File: config.mk
export PLATFORM = ihp-sg13g2
export DESIGN_NAME = demul_flat
export DESIGN_NICKNAME = d
export VERILOG_FILES = /design/src/rtl/demul_if.sv /design/src/rtl/demul.sv /design/src/flat_wrapper.sv
export SDC_FILE = /design/constraint.sdc
export NUM_CORES = 1
export LEC_CHECK = 0
export ABC_AREA = 1
export BUFFER_PORTS_ARGS = -buffer_cell sg13g2_buf_2
export CAP_MARGIN = 30
export CORE_MARGIN = 20
export CORE_UTILIZATION = 35
export CTS_BUF_LIST = sg13g2_buf_8
export CTS_CLUSTER_DIAMETER = 50
export DETAILED_ROUTE_END_ITERATION = 10
export GPL_TIMING_DRIVEN = 0
export PLACE_DENSITY_LB_ADDON = 0.1
export SKIP_LAST_GASP = 1
export SYNTH_ARGS = -nofsm -noshare
export SYNTH_HDL_FRONTEND = slang
export SYNTH_SLANG_ARGS = --single-unit
export TNS_END_PERCENT = 30
File: constraint.sdc
create_clock -name clk -period 1.05 [get_ports clk]
set_input_delay 0.105 -clock clk [delete_from_list [all_inputs] [get_ports clk]]
set_output_delay 0.105 -clock clk [all_outputs]
set_load 0.02 [all_outputs]
File: src/rtl/demul_if.sv
// Bundle of the demul bit-steering inputs and assembled-byte outputs.
// master drives the serial bit side, slave is the demultiplexer itself.
// No flow control: one bit is accepted on every cycle that we is high.
interface demul_if;
   logic       d;
   logic [3:0] sel;
   logic       we;
   logic       clr;
   logic [7:0] data_out;
   logic [7:0] written;
   logic [2:0] ptr;
   logic [7:0] byte_out;
   logic       byte_valid;

   modport master (
      output d, sel, we, clr,
      input  data_out, written, ptr, byte_out, byte_valid
   );

   modport slave (
      input  d, sel, we, clr,
      output data_out, written, ptr, byte_out, byte_valid
   );
endinterface

File: src/rtl/demul.sv
// Registered 1-to-8 bit demultiplexer that rebuilds a byte from a serial bit path.
// Latency: writes visible 1 cycle after we; completed byte + 1-cycle valid pulse 1 cycle after 8th bit.
// Backpressure: none; one bit accepted every cycle we is high, clr abandons the partial byte.
module demul (
   input  logic        clk,
   input  logic        rst,
   demul_if.slave      bus
);

   logic [7:0] r_data_out;
   logic [7:0] r_written;
   logic [2:0] r_ptr;
   logic [7:0] r_byte_out;
   logic       r_byte_valid;

   logic [2:0] w_idx;
   logic [7:0] w_onehot;
   logic [7:0] w_next_data;
   logic       w_write;
   logic       w_complete;

   // Target index: auto pointer when sel[3] is set, explicit index otherwise.
   assign w_idx       = bus.sel[3] ? r_ptr : bus.sel[2:0];
   assign w_onehot    = 8'd1 << w_idx;
   assign w_next_data = (r_data_out & ~w_onehot) | (bus.d ? w_onehot : 8'h00);
   // clr wins over we, so a write only counts when clr is low.
   assign w_write     = bus.we && !bus.clr;
   // Completion is the write that fills the last empty position of the mask;
   // rewriting an already-set position can never complete.
   assign w_complete  = w_write && ((r_written | w_onehot) == 8'hFF);

   // Storage, mask, pointer and completed-byte registers with pulse generation.
   always_ff @(posedge clk) begin
      if (rst) begin
         r_data_out   <= 8'h00;
         r_written    <= 8'h00;
         r_ptr        <= 3'd0;
         r_byte_out   <= 8'h00;
         r_byte_valid <= 1'b0;
      end else begin
         r_byte_valid <= 1'b0;
         if (bus.clr) begin
            r_written <= 8'h00;
            r_ptr     <= 3'd0;
         end else if (bus.we) begin
            r_data_out <= w_next_data;
            if (w_complete) begin
               r_byte_out   <= w_next_data;
               r_byte_valid <= 1'b1;
               r_written    <= 8'h00;
               r_ptr        <= 3'd0;
            end else begin
               r_written <= r_written | w_onehot;
               if (bus.sel[3]) begin
                  r_ptr <= r_ptr + 3'd1;
               end
            end
         end
      end
   end

   assign bus.data_out   = r_data_out;
   assign bus.written    = r_written;
   assign bus.ptr        = r_ptr;
   assign bus.byte_out   = r_byte_out;
   assign bus.byte_valid = r_byte_valid;

endmodule

File: src/flat_wrapper.sv
// flat-port wrapper written by rule: the top's interface ports become plain ports
module demul_flat 
  (clk, rst, bus_d, bus_sel, bus_we, bus_clr, bus_data_out, bus_written, bus_ptr, bus_byte_out, bus_byte_valid);
  demul_if bus_i ();
  input  logic clk;
  input  logic rst;
  input wire logic [$bits(bus_i.d)-1:0] bus_d;
  input wire logic [$bits(bus_i.sel)-1:0] bus_sel;
  input wire logic [$bits(bus_i.we)-1:0] bus_we;
  input wire logic [$bits(bus_i.clr)-1:0] bus_clr;
  output wire logic [$bits(bus_i.data_out)-1:0] bus_data_out;
  output wire logic [$bits(bus_i.written)-1:0] bus_written;
  output wire logic [$bits(bus_i.ptr)-1:0] bus_ptr;
  output wire logic [$bits(bus_i.byte_out)-1:0] bus_byte_out;
  output wire logic [$bits(bus_i.byte_valid)-1:0] bus_byte_valid;
  assign bus_i.d = bus_d;
  assign bus_i.sel = bus_sel;
  assign bus_i.we = bus_we;
  assign bus_i.clr = bus_clr;
  assign bus_data_out = bus_i.data_out;
  assign bus_written = bus_i.written;
  assign bus_ptr = bus_i.ptr;
  assign bus_byte_out = bus_i.byte_out;
  assign bus_byte_valid = bus_i.byte_valid;
  demul u_core (.clk(clk), .rst(rst), .bus(bus_i));
endmodule
File: ihp-sg13g2_excerpts/config.mk
# Excerpt of ihp-sg13g2/config.mk
# The design's config.mk overrides what is set with ?=.
export DONT_USE_CELLS += \
sg13g2_lgcp_1 \
sg13g2_sighold \
sg13g2_slgcp_1 \
sg13g2_dfrbp_2
export IO_PLACER_V ?= Metal2
export IO_PLACER_H ?= Metal3
export MIN_ROUTING_LAYER    ?= Metal2
export MAX_ROUTING_LAYER    ?= Metal5
File: ihp-sg13g2_excerpts/tech.lef
# Excerpt of ihp-sg13g2/lef/sg13g2_tech.lef
LAYER Metal1
  TYPE ROUTING ;
  DIRECTION HORIZONTAL ;
  PITCH 0.42 ;
  WIDTH 0.16 ;
END Metal1
LAYER Metal2
  TYPE ROUTING ;
  DIRECTION VERTICAL ;
  PITCH 0.48 ;
  WIDTH 0.20 ;
END Metal2
LAYER Metal3
  TYPE ROUTING ;
  DIRECTION HORIZONTAL ;
  PITCH 0.42 ;
  WIDTH 0.20 ;
END Metal3
LAYER Metal4
  TYPE ROUTING ;
  DIRECTION VERTICAL ;
  PITCH 0.48 ;
  WIDTH 0.20 ;
END Metal4
LAYER Metal5
  TYPE ROUTING ;
  DIRECTION HORIZONTAL ;
  PITCH 0.42 ;
  WIDTH 0.20 ;
END Metal5
# Excerpt of ihp-sg13g2/lef/sg13g2_stdcell.lef
SITE CoreSite
  CLASS CORE ;
  SIZE 0.48 BY 3.78 ;
END CoreSite
File: ihp-sg13g2_excerpts/setRC.tcl
# Excerpt of ihp-sg13g2/setRC.tcl
# Resistance in kohm and capacitance in pF, per um of wire. Final timing uses extracted values instead.
set_layer_rc -layer Metal2 -resistance 2.53519E-03 -capacitance 1.69121E-04
set_layer_rc -layer Metal3 -resistance 1.54329E-03 -capacitance 1.82832E-04
set_layer_rc -layer Metal4 -resistance 6.31424E-04 -capacitance 1.66454E-04
set_layer_rc -layer Metal5 -resistance 6.84051E-04 -capacitance 8.57431E-05
set_wire_rc -signal -resistance 2.07259E-03 -capacitance 1.73072E-04
set_wire_rc -clock -resistance 2.48603E-03 -capacitance 1.44812E-04
File: ihp-sg13g2_excerpts/cells.lib
/* An excerpt, not the whole library; the values are those that the flow read. It holds, for a
   selection of cell families, the type with the most instances after synthesis. It also covers part
   of the worst setup path after layout. Some of that path's arcs have their delay table, in full.
   Other cells, attributes and tables are omitted. */
/* ihp-sg13g2/lib/sg13g2_stdcell_typ_1p20V_25C.lib */
library (sg13g2_stdcell_typ_1p20V_25C) {
  delay_model : table_lookup;
  capacitive_load_unit (1,pf);
  leakage_power_unit : "1pW";
  time_unit : "1ns";
  voltage_unit : "1V";
  input_threshold_pct_fall : 50;
  input_threshold_pct_rise : 50;
  nom_temperature : 25;
  nom_voltage : 1.2;
  output_threshold_pct_fall : 50;
  output_threshold_pct_rise : 50;
  slew_lower_threshold_pct_fall : 20;
  slew_lower_threshold_pct_rise : 20;
  slew_upper_threshold_pct_fall : 80;
  slew_upper_threshold_pct_rise : 80;
  operating_conditions (sg13g2_stdcell_typ_1p20V_25C) {
    process : 1;
    temperature : 25;
    voltage : 1.2;
  }
  lu_table_template (TIMING_DELAY_7x7ds1) {
    variable_1 : input_net_transition;
    variable_2 : total_output_net_capacitance;
  }
  cell (sg13g2_a21oi_1) {
    area : 9.072;
    cell_leakage_power : 114.477;
    pin (Y) {
      direction : "output";
      function : "!((A1*A2)+B1)";
      max_capacitance : 0.3;
    }
    pin (A1) {
      direction : "input";
      capacitance : 0.00301392;
    }
    pin (A2) {
      direction : "input";
      capacitance : 0.00304949;
    }
    pin (B1) {
      direction : "input";
      capacitance : 0.00287829;
    }
  }
  cell (sg13g2_a21oi_2) {
    area : 14.5152;
    pin (Y) {
      direction : "output";
      function : "!((A1*A2)+B1)";
      max_capacitance : 0.6;
      timing () {
        related_pin : "A1";
        timing_sense : negative_unate;
        timing_type : combinational;
        cell_rise (TIMING_DELAY_7x7ds1) {
          index_1 ("0.0186, 0.0966, 0.174, 0.3294, 0.6408, 1.263, 2.5074");
          index_2 ("0.001, 0.0468, 0.078, 0.1296, 0.216, 0.36, 0.6");
          values ( \
            "0.0426892, 0.17852, 0.269002, 0.418546, 0.668609, 1.08553, 1.78121", \
            "0.0672979, 0.210893, 0.301835, 0.45173, 0.702437, 1.11971, 1.81559", \
            "0.0802396, 0.238021, 0.330107, 0.480263, 0.7311, 1.14825, 1.84389", \
            "0.0951889, 0.285704, 0.384, 0.537452, 0.789222, 1.20678, 1.90207", \
            "0.110399, 0.361723, 0.476112, 0.64425, 0.905577, 1.32634, 2.02224", \
            "0.124845, 0.46811, 0.612654, 0.813549, 1.10723, 1.55231, 2.25791", \
            "0.1438, 0.608124, 0.804323, 1.06648, 1.4228, 1.93615, 2.69882" \
          );
        }
      }
    }
    pin (A1) {
      direction : "input";
      capacitance : 0.00581304;
    }
    pin (A2) {
      direction : "input";
      capacitance : 0.00608028;
    }
    pin (B1) {
      direction : "input";
      capacitance : 0.00564011;
    }
  }
  cell (sg13g2_dfrbpq_1) {
    area : 48.9888;
    cell_leakage_power : 510.516;
    pin (Q) {
      direction : "output";
      function : "IQ";
      max_capacitance : 0.3;
    }
    pin (CLK) {
      direction : "input";
      capacitance : 0.00276968;
    }
    pin (D) {
      direction : "input";
      capacitance : 0.00141962;
    }
    pin (RESET_B) {
      direction : "input";
      capacitance : 0.00508666;
    }
    ff (IQ,IQN) {
      clear : "RESET_B'";
      clocked_on : "CLK";
      next_state : "D";
    }
  }
  cell (sg13g2_inv_1) {
    area : 5.4432;
    cell_leakage_power : 63.0032;
    pin (Y) {
      direction : "output";
      function : "!(A)";
      max_capacitance : 0.3;
    }
    pin (A) {
      direction : "input";
      capacitance : 0.00286745;
    }
  }
  cell (sg13g2_nand2_1) {
    area : 7.2576;
    cell_leakage_power : 81.2456;
    pin (Y) {
      direction : "output";
      function : "!(A*B)";
      max_capacitance : 0.3;
    }
    pin (A) {
      direction : "input";
      capacitance : 0.00288593;
    }
    pin (B) {
      direction : "input";
      capacitance : 0.00297812;
    }
  }
  cell (sg13g2_nand3_1) {
    area : 9.072;
    pin (Y) {
      direction : "output";
      function : "!(A*B*C)";
      max_capacitance : 0.3;
      timing () {
        related_pin : "B";
        timing_sense : negative_unate;
        timing_type : combinational;
        cell_fall (TIMING_DELAY_7x7ds1) {
          index_1 ("0.0186, 0.0966, 0.174, 0.3294, 0.6408, 1.263, 2.5074");
          index_2 ("0.001, 0.0234, 0.039, 0.0648, 0.108, 0.18, 0.3");
          values ( \
            "0.0533148, 0.188643, 0.281644, 0.435409, 0.692412, 1.12095, 1.83511", \
            "0.0793009, 0.223065, 0.316535, 0.470481, 0.727995, 1.15692, 1.87092", \
            "0.0964369, 0.254611, 0.349713, 0.504202, 0.761771, 1.19054, 1.9057", \
            "0.119542, 0.308527, 0.411013, 0.569884, 0.82877, 1.25777, 1.97299", \
            "0.151558, 0.395689, 0.514605, 0.689952, 0.960926, 1.39386, 2.10871", \
            "0.19783, 0.52577, 0.675432, 0.886294, 1.19177, 1.65365, 2.38264", \
            "0.268195, 0.709684, 0.911292, 1.18024, 1.55747, 2.09096, 2.88425" \
          );
        }
      }
    }
    pin (A) {
      direction : "input";
      capacitance : 0.00287977;
    }
    pin (B) {
      direction : "input";
      capacitance : 0.00300949;
    }
    pin (C) {
      direction : "input";
      capacitance : 0.00297917;
    }
  }
  cell (sg13g2_nor2_1) {
    area : 7.2576;
    cell_leakage_power : 82.9235;
    pin (Y) {
      direction : "output";
      function : "!(A+B)";
      max_capacitance : 0.3;
    }
    pin (A) {
      direction : "input";
      capacitance : 0.00304068;
    }
    pin (B) {
      direction : "input";
      capacitance : 0.00291906;
    }
  }
}
* The excerpt's cells in the synthesized netlist *
cells by type
  library cell                   count  area (um^2)
  nand2_1                        32     232.2
  nor2_1                         29     210.5
  dfrbpq_1                       28     1371.7
  a21oi_1                        27     244.9
  inv_1                          11     59.9
  a21oi_2                        8      116.1
  nand3_1                        6      54.4
  types not in the excerpt (18)  50     611.4
  total                          191    2901.2

* Worst setup path after layout, arc by arc *
Loads are pin plus wire capacitance. Wire resistance can move a delay away from a plain table lookup.

launch
  path type = reg-to-reg
  launch clock arrival = 0.1454 ns

arc by arc
  library cell  arc       transitions   wire delay to the input (ns)  input transition (ns)  fanout  output load (pF)  arc delay (ns)  output arrival (ns)
  dfrbpq_2      CLK to Q  rise to fall  0.0000                        0.0318                 3       0.0191            0.1977          0.3431
  inv_2         A to Y    fall to rise  0.0002                        0.0420                 2       0.0101            0.0374          0.3808
  nand2_2       A to Y    rise to fall  0.0000                        0.0310                 1       0.0073            0.0454          0.4262
  nand2_2       A to Y    fall to rise  0.0001                        0.0394                 3       0.0192            0.0542          0.4805
  buf_1         A to X    rise to rise  0.0002                        0.0556                 1       0.0056            0.0792          0.5599
  nand3_1       B to Y    rise to fall  0.0001                        0.0334                 2       0.0092            0.1081          0.6681
  nand2b_2      B to Y    fall to rise  0.0000                        0.1004                 2       0.0120            0.0611          0.7293
  nor2b_2       B_N to Y  rise to rise  0.0001                        0.0475                 1       0.0072            0.1108          0.8402
  nand3_1       A to Y    rise to fall  0.0001                        0.0504                 2       0.0113            0.1190          0.9593
  buf_4         A to X    fall to fall  0.0001                        0.1156                 2       0.0215            0.1204          1.0798
  buf_16        A to X    fall to fall  0.0002                        0.0334                 5       0.0386            0.0768          1.1568
  buf_16        A to X    fall to fall  0.0004                        0.0234                 2       0.0251            0.0696          1.2268
  buf_16        A to X    fall to fall  0.0005                        0.0208                 8       0.0666            0.0753          1.3026
  a21oi_2       A1 to Y   fall to rise  0.0019                        0.0277                 1       0.0075            0.0649          1.3694
  nor2_2        B to Y    rise to fall  0.0001                        0.0590                 1       0.0038            0.0343          1.4038

end of the path
  arrival time = 1.4038 ns
  required time = 1.0748 ns
  path slack = -0.3290 ns

==> impl_metrics.json <==
{
  "wire_length_on_metal2_mm": 3.53,
  "period_share_pct": 131,
  "groute.layer.metal2.usage_pct": 12.5,
  "synthDominantAreaCellType": "dfrbpq_1",
  "critical_path.most_common_cell": "buf_16",
  "run_status": "finished with violations",
  "timing.final.ws_setup_ns": -0.329,
  "area_delta_synth_final_pct": 40.1,
  "die_y_microns": 131,
  "clock_latency_ns": 0.15,
  "maxCapViolations": 0,
  "metal3_length_mm": 2.82,
  "standard_cell_core_area_sq_mm": 0.00789,
  "yosys.cell_count.top_type": "nand2_1",
  "tap-cell-count": 0,
  "metal4_usage_pct": 0,
  "fin_nets": 308,
  "synth_seq_cells": 28,
  "static-leakage-power_nw": 261,
  "critical_path.startpoint": "u_core.bus.ptr[0]",
  "worst_ir_drop_vdd_uv": 9320,
  "worstSetupEndpointType": "register",
  "cts.sinks": 28,
  "drtIter0Drc": 43,
  "synthesis.yosys.warnings": 1,
  "worstPathMaxFanout": 8,
  "finalWeightedCongestion": 0.494,
  "antenna_found_initial": 0,
  "max-clock-path-buffers": 2,
  "final-setup-viol-count": 26,
  "boundary_pin_count": 37,
  "metal4RoutedLength_microns": 115,
  "synthDistinctLibCells": 25,
  "fp.dieArea_sq_mm": 0.0172,
  "grt_pass1_wl_mm": 9.86,
  "per_cell_via_count_in_the_routed_design": 5.14,
  "first_drt_pass_iteration_count": 4,
  "worstMarginPinSlew_ns": 0.293,
  "grt_start_max_net_pins": 9,
  "crit_path_max_incr_delay_ns": 0.20,
  "route.detailed.drc": 0,
  "critical_path.reg2reg.startpoint": "u_core.bus.ptr[0]",
  "slew_violations": 0,
  "antenna_violating_nets_post_route": 0,
  "fin_hold_viols": 0,
  "antennaDiodeCount": 0,
  "critical_path_arrival_ns": 1.40,
  "minimum_clock_period_ns": 1.38,
  "fraction_of_the_yosys_area_taken_by_sequential_cells_pct": 47.3,
  "max_freq_mhz": 725,
  "routed_vias": 1542,
  "dominantRegCellSynth": "dfrbpq_1",
  "cts_hold_buf": 0,
  "synth.top_cells.by_count": "nand2_1 (32), nor2_1 (29), dfrbpq_1 (28)",
  "fin_area_sq_mm": 0.00406,
  "path_cells": "inv_2 -> nand2_2 -> nand2_2 -> buf_1 -> nand3_1 -> nand2b_2 -> nor2b_2 -> nand3_1 -> buf_4 -> buf_16 -> buf_16 -> buf_16 -> a21oi_2 -> nor2_2",
  "syn_area_per_cell_sq_um": 15.2,
  "cts_tree": "built",
  "crit_type": "register to register",
  "holdCritPathClass": "primary input to register",
  "power.total_mw": 2.33,
  "vias_in_the_first_global_route": 1599,
  "drive_above_1_share_pct": 37.3,
  "setup.worst_path.start_class": "register",
  "cts_inserted_buffers": 5,
  "placement.io_buffers": 35,
  "gr-usage-metal3_pct": 8.47,
  "grt_usage_pct": 5.12,
  "total_congestion_overflow_after_global_routing": 0,
  "fanout_violations": 0,
  "placement.cell_area_sq_mm": 0.00348,
  "cts.root.buffer_cell": "buf_8",
  "preCtsSetupSlack_ns": -1.01,
  "skew_ns": 0.00207,
  "timing.max_slew.rel_slack_pct": 88.3,
  "rsz0062_at_grt": "true",
  "grt_most_used_layer": "Metal2",
  "core.rowCount": 23,
  "power_density_over_the_cells_mw_per_mm2": 574,
  "critical_path_required_ns": 1.07,
  "synth_top_cells_by_area": "dfrbpq_1 (47%), a21oi_1 (8.4%), nand2_1 (8.0%)",
  "cpMaxStageDelayCell": "dfrbpq_2",
  "floorplan.die.width_microns": 131,
  "ctsHtreeMaxLevel": 2,
  "dp.final_hpwl_mm": 4.71,
  "initial_core_util_pct": 36.8,
  "violated_checks": "negative setup slack",
  "post-synth-top-area-fraction_pct": 47.3,
  "routed_wire_length_per_instance_microns": 21.6,
  "hold_path_startpoint": "bus_sel[3]",
  "finalWirelength_mm": 6.48,
  "netlist_instances": 191,
  "syn-cell-area_sq_mm": 0.00290,
  "clkTransAtPathRegs_ns": 0.03
}
worst paths after layout:
| check | endpoint | slack (ns) | cells past startpoint |
|---|---|---|---|
| worst min register to register | u_core.bus.byte_out[3] | 0.31 | 2 |
| worst max register to register | u_core.bus.byte_out[7] | -0.33 | 14 |
| worst max-delay path | u_core.bus.byte_out[7] | -0.33 | 14 |
| worst min-delay path | u_core.bus.ptr[2] | 0.14 | 3 |
area by class of cell:
class | instances | area (sq um)
Clock inverter | 3 | 16.3
Tie cell | 28 | 203
Multi-Input combinational cell | 144 | 1420
Fill cell | 475 | 3820
Buffer | 5 | 120
Clock buffer | 5 | 118
Timing Repair Buffer | 74 | 722
Sequential cell | 28 | 1380
Inverter | 13 | 87.1
timing repair:
| action | in CTS | in global routing |
|---|---|---|
| gates cloned | 0 | 0 |
| setup buffers | 29 | 7 |
| gates resized for setup | 23 | 7 |
| endpoints found under the setup margin | 26 | 26 |
| pin swaps | 21 | 17 |
layer usage:
metal	vias up	part of all wire, %
Metal1	836	-
Metal2	670	54
Metal3	34	44
Metal4	2	1.8
Metal5	-	0.17
cells in the final DEF (no fill, tap or decap):
cell,netlist,routed
buf_2,0,35
buf_1,2,34
tiehi,1,28
nand2_1,32,25
dfrbpq_1,28,25
nand2_2,16,23
nor2_1,29,20
a21oi_1,27,20
a21oi_2,8,15
inv_1,11,13
nor2_2,3,12
o21ai_1,8,8
nand3_1,6,6
buf_8,0,6
buf_4,1,5
buf_16,2,4
nand2b_2,4,4
nand4_1,3,3
dfrbpq_2,0,3
inv_2,1,2
inv_8,1,1
nor2b_2,1,1
xnor2_1,1,1
nor3_2,0,1
and2_1,1,1
xor2_1,1,1
nand2b_1,1,1
a22oi_1,1,1
nor3_1,2,1
critical path: cells and delay by family, from the launching register on:
family,cells,cell delay [ns]
and+or+nand+nor,7,0.53
buffers and inverters,6,0.47
AOI/OAI and AO/OA,1,0.06
DFF,1,0.20
where the power goes:
group          switching [mW]  internal, mW
sequential             0.0107          1.47
clock                   0.273         0.361
combinational           0.136        0.0791
total                   0.420          1.91
logic make-up (layout without fill, tap and decap cells):
group | count (synthesis) | after routing | synth area share (%)
simple gates | 98 | 98 | 29.1
xor+xnor | 2 | 2 | 1.00
buf+inv | 18 | 100 | 7.07
other cells | 1 | 28 | 0.250
compound gates | 44 | 44 | 15.3
flops | 28 | 28 | 47.3
metrics by stage:
step                      instances  hold WS [ns]  util, %  setup TNS, ns
after CTS                       295         0.132     50.7          -5.14
after global routing            300         0.142     51.5          -7.65
after floorplan                 218         0.218        -          -1.21
final                           300         0.140     51.5          -5.68
after global placement          253         0.290     43.6          -7.37
after detailed placement        259         0.294     44.1         -16.08
state kept, by name, summed over array words and instances, names as in the netlist:
register,count
u_core.bus.byte_out,8
u_core.bus.byte_valid,1
u_core.bus.data_out,8
u_core.bus.ptr,3
u_core.bus.written,8
Power figures use the tool's default switching activity.
